$ cat src/rtl/ahb_arbiter.sv
// AHB bus arbiter: round-robin grant with burst/lock hold, default-master parking, registered HMASTER/HMASTLOCK.
// Defining AHB_ARB_FIXED_PRIO_EN switches arbitration to fixed priority (lowest index wins).
module ahb_arbiter #(
    parameter  int MASTERS        = 3,
    parameter  int DEFAULT_MASTER = 0,
    localparam int MW             = (MASTERS > 1) ? $clog2(MASTERS) : 1
) (
    input  logic               ahb_clk_in,
    input  logic               ahb_rst_in,
    input  logic [MASTERS-1:0] master_req_in,
    input  logic [MASTERS-1:0] master_lock_in,
    input  logic [1:0]         ahb_trans_in,
    input  logic [2:0]         ahb_burst_in,
    input  logic               ahb_ready_in,
    output logic [MASTERS-1:0] master_grant_out,
    output logic [MW-1:0]      master_sel_out,
    output logic               master_lock_out
);

    localparam logic [1:0] TRANS_IDLE   = 2'b00;
    localparam logic [1:0] TRANS_BUSY   = 2'b01;
    localparam logic [1:0] TRANS_NONSEQ = 2'b10;
    localparam logic [1:0] TRANS_SEQ    = 2'b11;

    logic [MASTERS-1:0] grant_q, grant_d;
    logic [MW-1:0]      sel_q;
    logic               lock_q;
    logic [4:0]         cnt_q, cnt_d;
    logic [MW-1:0]      gnt_idx, win_idx;
    logic               allowed;
    logic               unused_burst;

    // HBURST[0] only distinguishes wrapping from incrementing, which does not affect beat count.
    assign unused_burst = ahb_burst_in[0];

    always_comb begin
        gnt_idx = '0;
        for (int i = 0; i < MASTERS; i++) begin
            if (grant_q[i]) gnt_idx = MW'(i);
        end
    end

    // A locked holder that still requests keeps the bus even at burst end.
    assign allowed = (cnt_q <= 5'd1) &&
                     !(master_lock_in[gnt_idx] && master_req_in[gnt_idx]);

`ifdef AHB_ARB_FIXED_PRIO_EN
    always_comb begin
        win_idx = MW'(DEFAULT_MASTER);
        for (int i = MASTERS - 1; i >= 0; i--) begin
            if (master_req_in[i]) win_idx = MW'(i);
        end
    end

    always_comb begin
        grant_d = grant_q;
        if (allowed) begin
            grant_d = (|master_req_in) ? (MASTERS'(1) << win_idx)
                                       : (MASTERS'(1) << DEFAULT_MASTER);
        end
    end
`else
    logic [MW-1:0] ptr_q, ptr_d;
    logic          found;
    int            idx;

    always_comb begin
        win_idx = MW'(DEFAULT_MASTER);
        found   = 1'b0;
        idx     = 0;
        for (int k = 1; k <= MASTERS; k++) begin
            idx = (int'(ptr_q) + k) % MASTERS;
            if (!found && master_req_in[idx]) begin
                found   = 1'b1;
                win_idx = MW'(idx);
            end
        end
    end

    always_comb begin
        grant_d = grant_q;
        ptr_d   = ptr_q;
        if (allowed) begin
            if (|master_req_in) begin
                grant_d = MASTERS'(1) << win_idx;
                ptr_d   = win_idx;
            end else begin
                grant_d = MASTERS'(1) << DEFAULT_MASTER;
            end
        end
    end

    always_ff @(posedge ahb_clk_in) begin
        if (ahb_rst_in) ptr_q <= MW'(DEFAULT_MASTER);
        else            ptr_q <= ptr_d;
    end
`endif

    always_comb begin
        cnt_d = cnt_q;
        if (ahb_ready_in) begin
            case (ahb_trans_in)
                TRANS_NONSEQ: begin
                    case (ahb_burst_in[2:1])
                        2'b01:   cnt_d = 5'd3;
                        2'b10:   cnt_d = 5'd7;
                        2'b11:   cnt_d = 5'd15;
                        default: cnt_d = 5'd0;
                    endcase
                end
                TRANS_SEQ:  cnt_d = (cnt_q == 5'd0) ? 5'd0 : cnt_q - 5'd1;
                TRANS_BUSY: cnt_d = cnt_q;
                TRANS_IDLE: cnt_d = 5'd0;
                default:    cnt_d = cnt_q;
            endcase
        end
    end

    always_ff @(posedge ahb_clk_in) begin
        if (ahb_rst_in) begin
            grant_q <= MASTERS'(1) << DEFAULT_MASTER;
            sel_q   <= MW'(DEFAULT_MASTER);
            lock_q  <= 1'b0;
            cnt_q   <= 5'd0;
        end else begin
            grant_q <= grant_d;
            cnt_q   <= cnt_d;
            if (ahb_ready_in) begin
                sel_q  <= gnt_idx;
                lock_q <= master_lock_in[gnt_idx];
            end
        end
    end

    assign master_grant_out = grant_q;
    assign master_sel_out   = sel_q;
    assign master_lock_out  = lock_q;

endmodule

$ cat config.mk
export PLATFORM = asap7
export DESIGN_NAME = ahb_arbiter
export DESIGN_NICKNAME = d
export VERILOG_FILES = /design/src/rtl/ahb_arbiter.sv
export SDC_FILE = /design/constraint.sdc
export NUM_CORES = 1
export LEC_CHECK = 0
export BUFFER_PORTS_ARGS = -buffer_cell BUFx2_ASAP7_75t_R
export CAP_MARGIN = 20
export CORE_MARGIN = 2.5
export CORE_UTILIZATION = 38
export CORNER = TC
export DETAILED_ROUTE_END_ITERATION = 10
export GPL_TIMING_DRIVEN = 0
export PLACE_DENSITY = 0.69
export SLEW_MARGIN = 20
export SYNTH_ARGS = -nofsm -noshare
export SYNTH_HDL_FRONTEND = slang
export SYNTH_SLANG_ARGS = --single-unit
$ cat constraint.sdc
# times in ps, capacitances in fF
create_clock -name ahb_clk_in -period 254 [get_ports ahb_clk_in]
set_clock_uncertainty 15 [all_clocks]
set_input_delay 12.7 -clock ahb_clk_in [delete_from_list [all_inputs] [get_ports ahb_clk_in]]
set_output_delay 12.7 -clock ahb_clk_in [all_outputs]
set_load 1 [all_outputs]
# --- Word level (Yosys, flattened, before mapping) ---
# Index checks and enable logic that the tools add are counted.
word_totals:
  reg_bits: 13
  output_inout_bits: 6
  word_cells: 61
op_classes:
  n_reduce_logical: 12
  shift: 1
  mux: 24
  n_eq_ne: 6
  n_lt_le_gt_ge: 5
  div_mod_pow: 3
  addsub: 4
  bitwise: 1
op_table:
  columns: ["op", "count"]
  rows:
  - ["less-than comparator 32 x 4 -> 1 bit (second input constant)", 3]
  - ["remainder unit 32 x 3 -> 32 bit (second input constant)", 3]
  - ["one-hot mux 5 bit (3 select lines)", 1]
  - ["one-hot mux 4 bit (3 select lines)", 1]
  - ["2-to-1 mux 1 bit", 11]
  - ["binary-select mux 1 bit (select 2 bit)", 5]
  - ["equality test 2 bit (second input constant)", 4]
  - ["2-to-1 mux 2 bit", 4]
  - ["adder 2 x 2 -> 3 bit (second input constant)", 2]
  - ["less-or-equal comparator 5 x 1 -> 1 bit (second input constant)", 1]
  - ["zero test 5 bit", 1]
  - ["2-to-1 mux 5 bit", 1]
  - ["subtractor 5 x 1 -> 5 bit (second input constant)", 1]
  - ["equality test 2 x 1 -> 1 bit (second input constant)", 2]
  - ["logical AND 1 bit", 4]
  - ["AND reduction 2 bit", 2]
  - ["adder 2 x 1 -> 3 bit (second input constant)", 1]
  - ["zero test 1 bit", 3]
  - ["less-than comparator 2 x 3 -> 1 bit (second input constant)", 1]
  - ["2-to-1 mux 3 bit", 1]
  - ["OR reduction 3 bit", 1]
  - ["left shift 1 x 2 -> 3 bit (first input constant)", 1]
  - ["zero test 2 bit", 1]
  - ["NOT 1 bit", 1]

# --- Depth between registers and ports, before layout ---
# Gate-level depths: netlist (run 1).
depth:
  depth_word: 14
  ltp_mapped: 5

# --- Worst setup path before layout (run 1) ---
# No wires, ideal clock.
synth_path:
  kind: "flip-flop to flip-flop"
  startpoint: "register cnt_q[1]"
  endpoint: "register grant_q[2], in the netlist master_grant_out[2]"
  setup_ps: 21.3
  period_less_slack_ps: 229.5
  t_required_ps: 217.7
  stages_incl_launch_ff: 6
  arrival_ps: 193.3
  setup_slack_ps: 24.5
  n_path_buf: 0
  cell_sequence: "DFFHQNx1 -> AND4x1 -> OAI21x1 -> AO21x2 -> OR2x2 -> AOI21x1"
synth_between:
  elab_chain_cells: 2
synth_rtl:
  columns: ["item", "line_no", "rtl"]
  rows:
  - ["start: declaration", "28", "logic [4:0] cnt_q, cnt_d;"]
  - ["start signal: assignment", "127", "cnt_q <= cnt_d;"]
  - ["less-or-equal comparator 5 x 1 -> 1 bit", "44", "assign allowed = (cnt_q <= 5'd1) &&"]
  - ["logical AND 1 bit", "44", null]
  - ["end signal: assignment", "121", "grant_q <= MASTERS'(1) << DEFAULT_MASTER;"]
  - ["end signal: assignment", "126", "grant_q <= grant_d;"]
  - ["end: declaration", "25", "logic [MASTERS-1:0] grant_q, grant_d;"]
# Every way passes these cells.
# A chain may end at the register's enable or synchronous reset.

# --- Final worst setup path (run 1) ---
# Same ends and word-level chain as after synthesis.

==> results of run 1 <==
## routing by layer
metal | vias to the layer above | GRT usage [%] | share of wire [%]
M1 | 377 | - | -
M2 | 447 | 4.749 | 38
M3 | 34 | 5.191 | 47
M4 | 14 | 1.672 | 7.0
M5 | 0 | 1.102 | 7.9
M6 | 0 | 0 | 0
M7 | - | 0 | 0
## cell usage after synthesis, drive strengths merged
| cell | number | area [um2] |
|---|---|---|
| AND4 | 2 | 0.2041 |
| NOR2 | 2 | 0.1750 |
| OA211 | 5 | 0.5832 |
| DFFHQN | 13 | 3.791 |
| AO21 | 8 | 0.7144 |
| BUF | 4 | 0.2916 |
| AND3 | 7 | 0.6124 |
| NAND2 | 7 | 0.6124 |
| OR2 | 4 | 0.3499 |
| INV | 17 | 0.7727 |
| OAI21 | 3 | 0.3499 |
| AOI221 | 1 | 0.2041 |
| XNOR2 | 1 | 0.1604 |
| AO221 | 3 | 0.4374 |
| AND2 | 4 | 0.3499 |
| AOI21 | 6 | 0.6998 |
| OA21 | 5 | 0.5103 |
| OR3 | 4 | 0.3499 |
| NOR3 | 1 | 0.1604 |
## layout make-up
class	instances	area (um2)
Fill cell	146	13.52
Multi-Input combinational cell	63	6.474
Sequential cell	13	3.791
Timing Repair Buffer	20	1.458
Tap cell	38	1.108
Inverter	17	0.7727
Clock buffer	4	0.2916
Buffer	4	0.2916
## worst max-delay path, stage by stage, from the launching register on
cell,delay (ps)
DFFHQNx1_ASAP7_75t_R,74
AND4x1_ASAP7_75t_R,42
OAI21x1_ASAP7_75t_R,20
AO21x2_ASAP7_75t_R,34
OR2x2_ASAP7_75t_R,30
AOI21x1_ASAP7_75t_R,12
## metrics by stage
step / util, % / hold slack [ps] / power (uW) / setup WS (ps) / std cells
3_3_place_gp: 49.11 / 27.11 / 122.0 / 14.42 / 151
6_report: 51.21 / 2.867 / 155.6 / 15.60 / 159
4_1_cts: 51.21 / 1.309 / 157.1 / 15.64 / 159
5_1_grt: 51.21 / 4.220 / 161.9 / 9.068 / 159
3_5_place_dp: 49.11 / 26.94 / 122.7 / 12.73 / 151
2_1_floorplan: - / 22.11 / 112.1 / 24.47 / 97
## sequential cells by signal, indices dropped and copies added, names as in the netlist
register          cells
master_sel_out        2
ptr_q                 2
cnt_q                 5
master_lock_out       1
master_grant_out      3
## cells by family (layout without fill, tap and decap cells)
group / count (synthesis) / after routing
XOR/XNOR: 1 / 1
buffers and inverters: 21 / 45
flip-flops: 13 / 13
AND/OR/NAND/NOR: 31 / 31
AO/OA/AOI/OAI: 31 / 31
## worst paths after layout
path,startpoint,end,slack (ps)
setup / recovery,cnt_q[1],master_grant_out[2],16
hold / removal,master_lock_in[2],master_grant_out[2],3
setup reg to reg,cnt_q[1],master_grant_out[2],16
hold reg to reg,cnt_q[4],cnt_q[4],53
## what timing repair did
action	CTS	global route
hold buffers	4	0
hold endpoints to repair	9	0
gates resized for setup	0	0
## power by group through the flow
| stage | clock network (uW) | logic, uW | registers [uW] |
|---|---|---|---|
| after floorplan | 0 | 37.8 | 74.2 |
| after global placement | 0 | 47.3 | 74.7 |
| after detailed placement | 0 | 47.8 | 74.9 |
| after CTS | 35.8 | 48.9 | 72.4 |
| after global routing | 37.8 | 51.4 | 72.7 |
| final | 34.7 | 48.4 | 72.4 |
==> qor.json, run 1 <==
{
  "numClockSinks": 13,
  "drcViolationCount": 0,
  "core.rowCount": 19,
  "max_cap_viol_count": 0,
  "most-common-layout-cells": "BUFx2_ASAP7_75t_R, INVx1_ASAP7_75t_R, DFFHQNx1_ASAP7_75t_R",
  "cts-root-to-sink-buffers": 2,
  "tns_ps": 0,
  "ys.warnings.count": 1,
  "synthesis.nets": 111,
  "critical_path.startpoint_type": "flop",
  "grt_pass1_vias": 888,
  "numCtsBuffers": 3,
  "detail-route-antenna-nets": 0,
  "p_per_area_nw_per_um2": 10970,
  "grtUsageTotal_pct": 2.606,
  "detail_route.wirelength.m2_um": 87,
  "ff2ff_path_depth": 5,
  "detailroute.wirelength.m3_um": 108,
  "switching_share_pct": 29.82,
  "achievable-frequency_mhz": 4195,
  "synth_area_um2": 11.33,
  "rsz_0062_raised_after_global_routing": "false",
  "htree_num_levels": 1,
  "portion_of_the_clock_cycle_consumed_by_the_worst_path_in_the_final_layout_pct": 93.86,
  "dp.final_hpwl_um": 193.7,
  "report.final.slew_viol_count": 0,
  "power.share.sequential_pct": 46.5,
  "avgViaCountPerCell": 5.484,
  "whs_path_depth": 5,
  "io_buffers": 16,
  "placed_cell_area_um2": 13.60,
  "setup_viol": 0,
  "postLayoutCellArea_um2": 14.19,
  "most_common_cell_after_layout_fill_and_taps_aside": "BUFx2_ASAP7_75t_R",
  "post_drt_wl_per_cell_um": 1.440,
  "cts.root.buffer_cell": "BUFx2_ASAP7_75t_R",
  "post_route_cells_drive_above_1_share_pct": 41.32,
  "cellLeakagePower_uw": 0.01115,
  "setup.worst_path.end_class": "flop",
  "num_vias": 872,
  "worst-slew-pin-transition_ps": 55.06,
  "path_type_of_the_worst_setup_path": "flop to flop",
  "worst_hold_path_type": "primary input to flop",
  "synth_xor_area_share_pct": 1.416,
  "grt_start_max_net_pins": 9,
  "postSynthCellCount": 97,
  "num_antenna_cells": 0,
  "yosys.area_share.simple_pct": 24.84,
  "fin_nets": 136,
  "core_region_area_um2": 27.70,
  "critical_path_arrival_ps": 253,
  "worst_path_required_time_ps": 268,
  "wl_m4_um": 16,
  "final.min_clock_period_ps": 238.4,
  "gpl.final_weighted_congestion": 0.4348,
  "pin_count": 20,
  "die-width_um": 10.46,
  "synth_seq_cells": 13,
  "power.share.clock_pct": 22.3,
  "p_sw_uw": 46.39,
  "floorplan.die_area_um2": 109.4,
  "max_slew_headroom_pct": 82.79,
  "max-vdd-ir-drop_v": 0.005364,
  "timing.final.hold_violations": 0,
  "outcome": "finished clean",
  "timing.critical_path.fanout_max": 6,
  "drt_iter0_drc": 16,
  "clk_transition_reported_paths_ps": 23,
  "die_h_um": 10.46,
  "p_int_uw": 109.2,
  "grt_first_pass_wirelength_um": 373,
  "seq_area_frac_synth_pct": 33.46,
  "netlist-cell-type-count": 21,
  "power.combinational.fraction_pct": 31.1,
  "synth-adder-area-share_pct": 0,
  "totalWireLength_um": 229,
  "global_route.overflow_total": 0,
  "cts_post_setup_buffers_inserted": 0,
  "combinational_family_with_the_most_area_after_synthesis": "compound AO/OA/AOI/OAI gates",
  "worst_skew_pair.late_latency_ps": 41,
  "synth_compound_area_share_pct": 30.89,
  "layout-area-overhead-vs-synth_pct": 25.22,
  "postSynthAreaPerCell_um2": 0.1168,
  "detailedRoute.firstPassIterationCount": 2,
  "floorplan.initialDensity_pct": 40.90,
  "tritoncts": "done"
}
(Power assumes the default switching activity.)
==> run 2: changes to the inputs <==
clock period = 275 ps   (was 254 ps; I/O delays follow)
==> run 2 against run 1 <==
  * Maximum frequency is essentially flat
  * Sequential share of layout area grew 0.14 points
  * Clock power shrank 7.5%
  * Die area is the same
  * Critical endpoint unchanged
  * Largest cell class unchanged
  * Highest routed layer unchanged
==> qor.json, run 2 (synthesis results as in run 1) <==
{
  "avgViaCountPerCell": 5.494,
  "crit_path_cell_trace": "AND4x1 -> OAI21x1 -> AO21x2 -> OR2x2 -> AOI21x1",
  "drcViolationCount": 0,
  "layout-area-overhead-vs-synth_pct": 24.58,
  "dp.final_hpwl_um": 193.7,
  "timing.critical_path.fanout_max": 6,
  "die_h_um": 10.46,
  "power.share.clock_pct": 22.4,
  "grt_start_max_net_pins": 9,
  "tns_ps": 0,
  "critical_path_arrival_ps": 253,
  "path_type_of_the_worst_setup_path": "flop to flop",
  "numClockSinks": 13,
  "achievable-frequency_mhz": 4193,
  "placed_cells_incl_taps": 151,
  "drt_iter0_drc": 23,
  "core.rowCount": 19,
  "htree_num_levels": 1,
  "worst-slew-pin-transition_ps": 55.13,
  "worst-path-buf-inv": 0,
  "numCtsBuffers": 3,
  "detail_route.wirelength.m2_um": 87,
  "max-vdd-ir-drop_v": 0.004955,
  "clk_transition_reported_paths_ps": 23,
  "floorplan.die_area_um2": 109.4,
  "cellLeakagePower_uw": 0.01108,
  "registers.top_by_ff_count": "cnt_q",
  "global_route.overflow_total": 0,
  "crit_slowest_cell": "DFFHQNx1_ASAP7_75t_R",
  "core_region_area_um2": 27.70,
  "worst-r2r-setup-slack_ps": 37,
  "cp_top_family": "flip-flops",
  "outcome": "finished clean",
  "portion_of_the_clock_cycle_consumed_by_the_worst_path_in_the_final_layout_pct": 86.72,
  "switching_share_pct": 29.83,
  "timing.hold.ws_ps": 1.658,
  "worst_slack_ps": 36.52,
  "die-width_um": 10.46,
  "grt_first_pass_wirelength_um": 373,
  "report.final.slew_viol_count": 0,
  "gpl.final_weighted_congestion": 0.4348,
  "max_cap_viol_count": 0,
  "p_sw_uw": 42.80,
  "final.min_clock_period_ps": 238.5,
  "most_common_cell_after_layout_fill_and_taps_aside": "BUFx2_ASAP7_75t_R",
  "rsz_0062_raised_after_global_routing": "false",
  "p_int_uw": 100.7,
  "layout.cells.non_filler": 158,
  "grtUsageTotal_pct": 2.606,
  "setup_viol": 0,
  "most-common-layout-cells": "BUFx2_ASAP7_75t_R, INVx1_ASAP7_75t_R, DFFHQNx1_ASAP7_75t_R",
  "p_per_area_nw_per_um2": 10170,
  "detailroute.wirelength.m3_um": 108,
  "detailedPlace.worstSlack_ps": 33.73,
  "critical_path.startpoint_type": "flop",
  "post_route_cells_drive_above_1_share_pct": 40.83,
  "max_slew_headroom_pct": 82.77,
  "worst_path_required_time_ps": 289,
  "worst_hold_path_type": "primary input to flop",
  "detail-route-antenna-nets": 0,
  "cts_post_setup_buffers_inserted": 0,
  "totalWireLength_um": 229,
  "tritoncts": "done",
  "timing.final.hold_violations": 0,
  "setup.worst_path.end_class": "flop",
  "wl_m4_um": 15,
  "io_buffers": 16,
  "num_vias": 868,
  "detailedRoute.firstPassIterationCount": 2,
  "worst_skew_pair.late_latency_ps": 41,
  "largest_register_ffs": 5,
  "cpPeakStageDelay_ps": 74,
  "grt_pass1_vias": 883,
  "fin_nets": 135,
  "cts-root-to-sink-buffers": 2,
  "cts.root.buffer_cell": "BUFx2_ASAP7_75t_R",
  "power.share.sequential_pct": 46.6,
  "post_drt_wl_per_cell_um": 1.449,
  "pin_count": 20,
  "power.combinational.fraction_pct": 31.0,
  "floorplan.initialDensity_pct": 40.90,
  "num_antenna_cells": 0
}
## run 2: cell count changes in the layout (fill, tap and decap cells not counted), sizes merged
cell	change
BUF	-1
## run 2: final cells by class
cell class / instances / area [um2]
Tap cell: 38 / 1.108
Clock buffer: 4 / 0.2916
Fill cell: 145 / 13.59
Buffer: 4 / 0.2916
Sequential cell: 13 / 3.791
Multi-Input combinational cell: 63 / 6.474
Timing Repair Buffer: 19 / 1.385
Inverter: 17 / 0.7727
## run 2: final timing paths
kind | startpoint | end | depth (start not counted)
min | ahb_ready_in | master_sel_out[1] | 2
max | cnt_q[1] | master_grant_out[2] | 5
min reg2reg | cnt_q[4] | cnt_q[4] | 2
max reg2reg | cnt_q[1] | master_grant_out[2] | 5
## run 2: metal layers
metal	global-route usage (%)	up-vias	part of all wire [%]
M1	-	375	-
M2	4.749	449	38
M3	5.191	30	47
M4	1.672	14	6.6
M5	1.102	0	7.4
M6	0	0	0
M7	0	-	0
## run 2: through the flow
stage | total power, uW | cell area, um2 | util, %
2_1_floorplan | 103.5 | 11.33 | -
3_3_place_gp | 112.7 | 13.60 | 49.11
3_5_place_dp | 113.3 | 13.60 | 49.11
4_1_cts | 144.9 | 14.11 | 50.95
5_1_grt | 149.3 | 14.11 | 50.95
6_report | 143.5 | 14.11 | 50.95
## run 2: worst register-to-register path, stage by stage (launching register included)
cell                  delay [ps]
DFFHQNx1_ASAP7_75t_R          74
AND4x1_ASAP7_75t_R            42
OAI21x1_ASAP7_75t_R           20
AO21x2_ASAP7_75t_R            35
OR2x2_ASAP7_75t_R             30
AOI21x1_ASAP7_75t_R           12
## run 2: power by group through the flow
| stage | registers [uW] | clock network, uW | logic (uW) |
|---|---|---|---|
| 2_1_floorplan | 68.6 | 0 | 34.9 |
| 3_3_place_gp | 69.0 | 0 | 43.7 |
| 3_5_place_dp | 69.2 | 0 | 44.1 |
| 4_1_cts | 66.9 | 33.0 | 45.0 |
| 5_1_grt | 67.1 | 34.9 | 47.2 |
| 6_report | 66.9 | 32.1 | 44.5 |
## run 2: repair_timing
item,in CTS,in global routing
hold buffers,3,0
gates resized for setup,0,0
endpoints found under the hold margin,8,0
==> run 3: changes to the inputs <==
ABC_AREA = 1   (was unset)
PLACE_DENSITY = 0.68   (was 0.69)
==> run 3 against run 2 <==
  * Wire length grew 17%
  * First-iteration DRC count down 70%
  * Via count grew 18%
  * Global-route usage increased by 0.13 points
  * Die area increased by 11%
  * Sequential power is 21% higher
  * Total power increased by 66%
  * Critical path type unchanged
==> qor.json, run 3 <==
{
  "placed_cell_area_um2": 16.42,
  "die_h_um": 11.04,
  "setup.worst_path.end_class": "flop",
  "gpl.final_weighted_congestion": 0.4718,
  "htree_num_levels": 1,
  "power.share.sequential_pct": 34.0,
  "p_int_uw": 138.5,
  "registers.top_by_ff_count": "cnt_q",
  "totalWireLength_um": 269,
  "rsz_0062_raised_after_global_routing": "false",
  "post_route_cells_drive_above_1_share_pct": 37.82,
  "floorplan.die_area_um2": 121.9,
  "worst-slew-pin-transition_ps": 67.93,
  "critical_path.startpoint_type": "flop",
  "synth_area_um2": 13.88,
  "postSynthAreaPerCell_um2": 0.1128,
  "setup_viol": 0,
  "post-synth-top-count-cell": "INVx1_ASAP7_75t_R",
  "max_slew_headroom_pct": 78.77,
  "synth_seq_cells": 13,
  "postLayoutCellArea_um2": 17.54,
  "num_vias": 1027,
  "numCtsBuffers": 3,
  "io_buffers": 18,
  "cts.root.buffer_cell": "BUFx2_ASAP7_75t_R",
  "synthArstFlopShare_pct": 0,
  "timing.hold.ws_ps": 2.720,
  "numClockSinks": 13,
  "dp.final_hpwl_um": 224.6,
  "largest_register_ffs": 5,
  "grt_start_max_net_pins": 9,
  "drt_iter0_drc": 7,
  "synth_top_cells_by_area": "DFFHQNx1_ASAP7_75t_R, NAND2x1_ASAP7_75t_R, NOR2x1_ASAP7_75t_R, INVx1_ASAP7_75t_R, OA21x2_ASAP7_75t_R",
  "layout-area-overhead-vs-synth_pct": 26.37,
  "timing.critical_path.from": "cnt_q[1]",
  "report.final.slew_viol_count": 0,
  "power.share.clock_pct": 13.8,
  "postSynthCellCount": 123,
  "hold_path_startpoint": "master_lock_in[0]",
  "core.rowCount": 21,
  "crit_slowest_cell": "DFFHQNx1_ASAP7_75t_R",
  "synth_top_cells_by_count": "INVx1_ASAP7_75t_R, DFFHQNx1_ASAP7_75t_R, NAND2x1_ASAP7_75t_R, NOR2x1_ASAP7_75t_R, AO21x1_ASAP7_75t_R",
  "cp_top_family": "simple AND/OR/NAND/NOR gates",
  "detailroute.wirelength.m3_um": 127,
  "netlist-cell-type-count": 25,
  "critical-path-top-cell-by-count": "OA21x2_ASAP7_75t_R",
  "cpPeakStageDelay_ps": 67,
  "worst_path_required_time_ps": 291,
  "cts-root-to-sink-buffers": 2,
  "achievable-frequency_mhz": 3779,
  "worst-path-buf-inv": 1,
  "floorplan.initialDensity_pct": 40.84,
  "worst_slack_ps": 10.39,
  "drcViolationCount": 0,
  "critical_path_arrival_ps": 281,
  "core_region_area_um2": 33.99,
  "seq_area_frac_synth_pct": 27.31,
  "max_cap_viol_count": 0,
  "ys.flop_type": "DFFHQNx1_ASAP7_75t_R",
  "timing.final.hold_violations": 0,
  "pin_count": 20,
  "detail-route-antenna-nets": 0,
  "post_drt_wl_per_cell_um": 1.359,
  "tns_ps": 0,
  "tritoncts": "done",
  "avgViaCountPerCell": 5.187,
  "yosysTopAreaCellShare_pct": 27.31,
  "detail_route.wirelength.m2_um": 111,
  "max-vdd-ir-drop_v": 0.002682,
  "detailedRoute.firstPassIterationCount": 5,
  "fin_nets": 171,
  "final.min_clock_period_ps": 264.6,
  "global_route.overflow_total": 0,
  "clk_transition_reported_paths_ps": 24,
  "post-synth-top-area-cell": "DFFHQNx1_ASAP7_75t_R",
  "cellLeakagePower_uw": 0.01399,
  "grt_first_pass_wirelength_um": 439,
  "p_sw_uw": 99.40,
  "num_antenna_cells": 0,
  "worst_hold_path_type": "primary input to flop",
  "crit_path_cell_trace": "AND2x2 -> NAND2x1 -> NOR2x1 -> AO21x1 -> INVx1 -> OA21x2 -> OA21x2",
  "path_type_of_the_worst_setup_path": "flop to flop",
  "worst_skew_pair.late_latency_ps": 41,
  "power.combinational.fraction_pct": 52.1,
  "detailedPlace.worstSlack_ps": 8.236,
  "outcome": "finished clean",
  "most_common_cell_after_layout_fill_and_taps_aside": "BUFx2_ASAP7_75t_R",
  "wl_m4_um": 24,
  "ys.warnings.count": 1,
  "grt_pass1_vias": 1029,
  "synthesis.nets": 137,
  "grtUsageTotal_pct": 2.734,
  "portion_of_the_clock_cycle_consumed_by_the_worst_path_in_the_final_layout_pct": 96.22,
  "switching_share_pct": 41.78,
  "r2r_start": "cnt_q[1]",
  "most-common-layout-cells": "BUFx2_ASAP7_75t_R, INVx1_ASAP7_75t_R, DFFHQNx1_ASAP7_75t_R",
  "timing.critical_path.fanout_max": 4,
  "die-width_um": 11.04,
  "p_per_area_nw_per_um2": 13560
}
## run 3: cell types whose count changed in the layout (fill, tap and decap cells not counted), sizes merged, moves of 3 or more
cell / delta
OR2: -4
OAI21: +3
OR3: -3
NOR2: +10
NAND3: +5
OA211: -4
AO221: -3
BUF: +10
OA21: +4
INV: +10
NAND2: +7
## run 3: repair_timing
action | in CTS | in global routing
setup buffers | 0 | 2
gates resized for setup | 0 | 0
setup endpoints to repair | 0 | 1
hold endpoints to repair | 9 | 0
hold buffers | 9 | 0
## run 3: metal layers
layer  vias up  share of wire [%]  GRT usage, %
M1         460                  -             -
M2         521                 41         5.841
M3          35                 47         5.191
M4          11                8.9         1.600
M5           0                1.9        0.7000
M6           0                  0             0
M7           -                  0             0
## run 3: power groups by stage
| stage | clock [uW] | combinational (uW) | sequential, uW |
|---|---|---|---|
| 5_1_grt | 35.5 | 131 | 81.7 |
| 3_3_place_gp | 0 | 121 | 83.6 |
| 3_5_place_dp | 0 | 122 | 83.6 |
| 6_report | 32.9 | 124 | 80.9 |
| 2_1_floorplan | 0 | 103 | 82.8 |
| 4_1_cts | 33.4 | 124 | 81.1 |
## run 3: worst paths after layout
| path | slack (ps) | to | depth (start not counted) |
|---|---|---|---|
| setup / recovery | 10 | cnt_q[3] | 7 |
| hold / removal | 3 | master_lock_out | 4 |
| setup reg to reg | 10 | cnt_q[3] | 7 |
| hold reg to reg | 51 | cnt_q[4] | 2 |
## run 3: cell type report
cell class / count / area (um2)
Buffer: 4 / 0.4374
Clock buffer: 4 / 0.2916
Fill cell: 189 / 16.45
Inverter: 27 / 1.414
Multi-Input combinational cell: 79 / 8.238
Sequential cell: 13 / 3.791
Tap cell: 42 / 1.225
Timing Repair Buffer: 29 / 2.143
## run 3: kinds of logic (layout without fill, tap and decap cells)
kind of cell    after synthesis  count (layout)  synth area share, %
compound gates               35              35                27.21
simple gates                 44              44                32.14
buf+inv                      31              64                13.34
flops                        13              13                27.31
## run 3: tightest hold or removal path, delay by kind of cell
family                 cells  cell delay, ps
AO/OA/AOI/OAI              2              36
AND/OR/NAND/NOR            1              11
buffers and inverters      1              16
## run 3: metrics by stage
stage / utilization [%] / std cells / power [uW]
floorplan: - / 123 / 185.9
global placement: 48.31 / 183 / 204.2
detailed placement: 48.31 / 183 / 205.8
CTS: 51.09 / 196 / 239.0
global route: 51.61 / 198 / 248.6
finish: 51.61 / 198 / 237.9
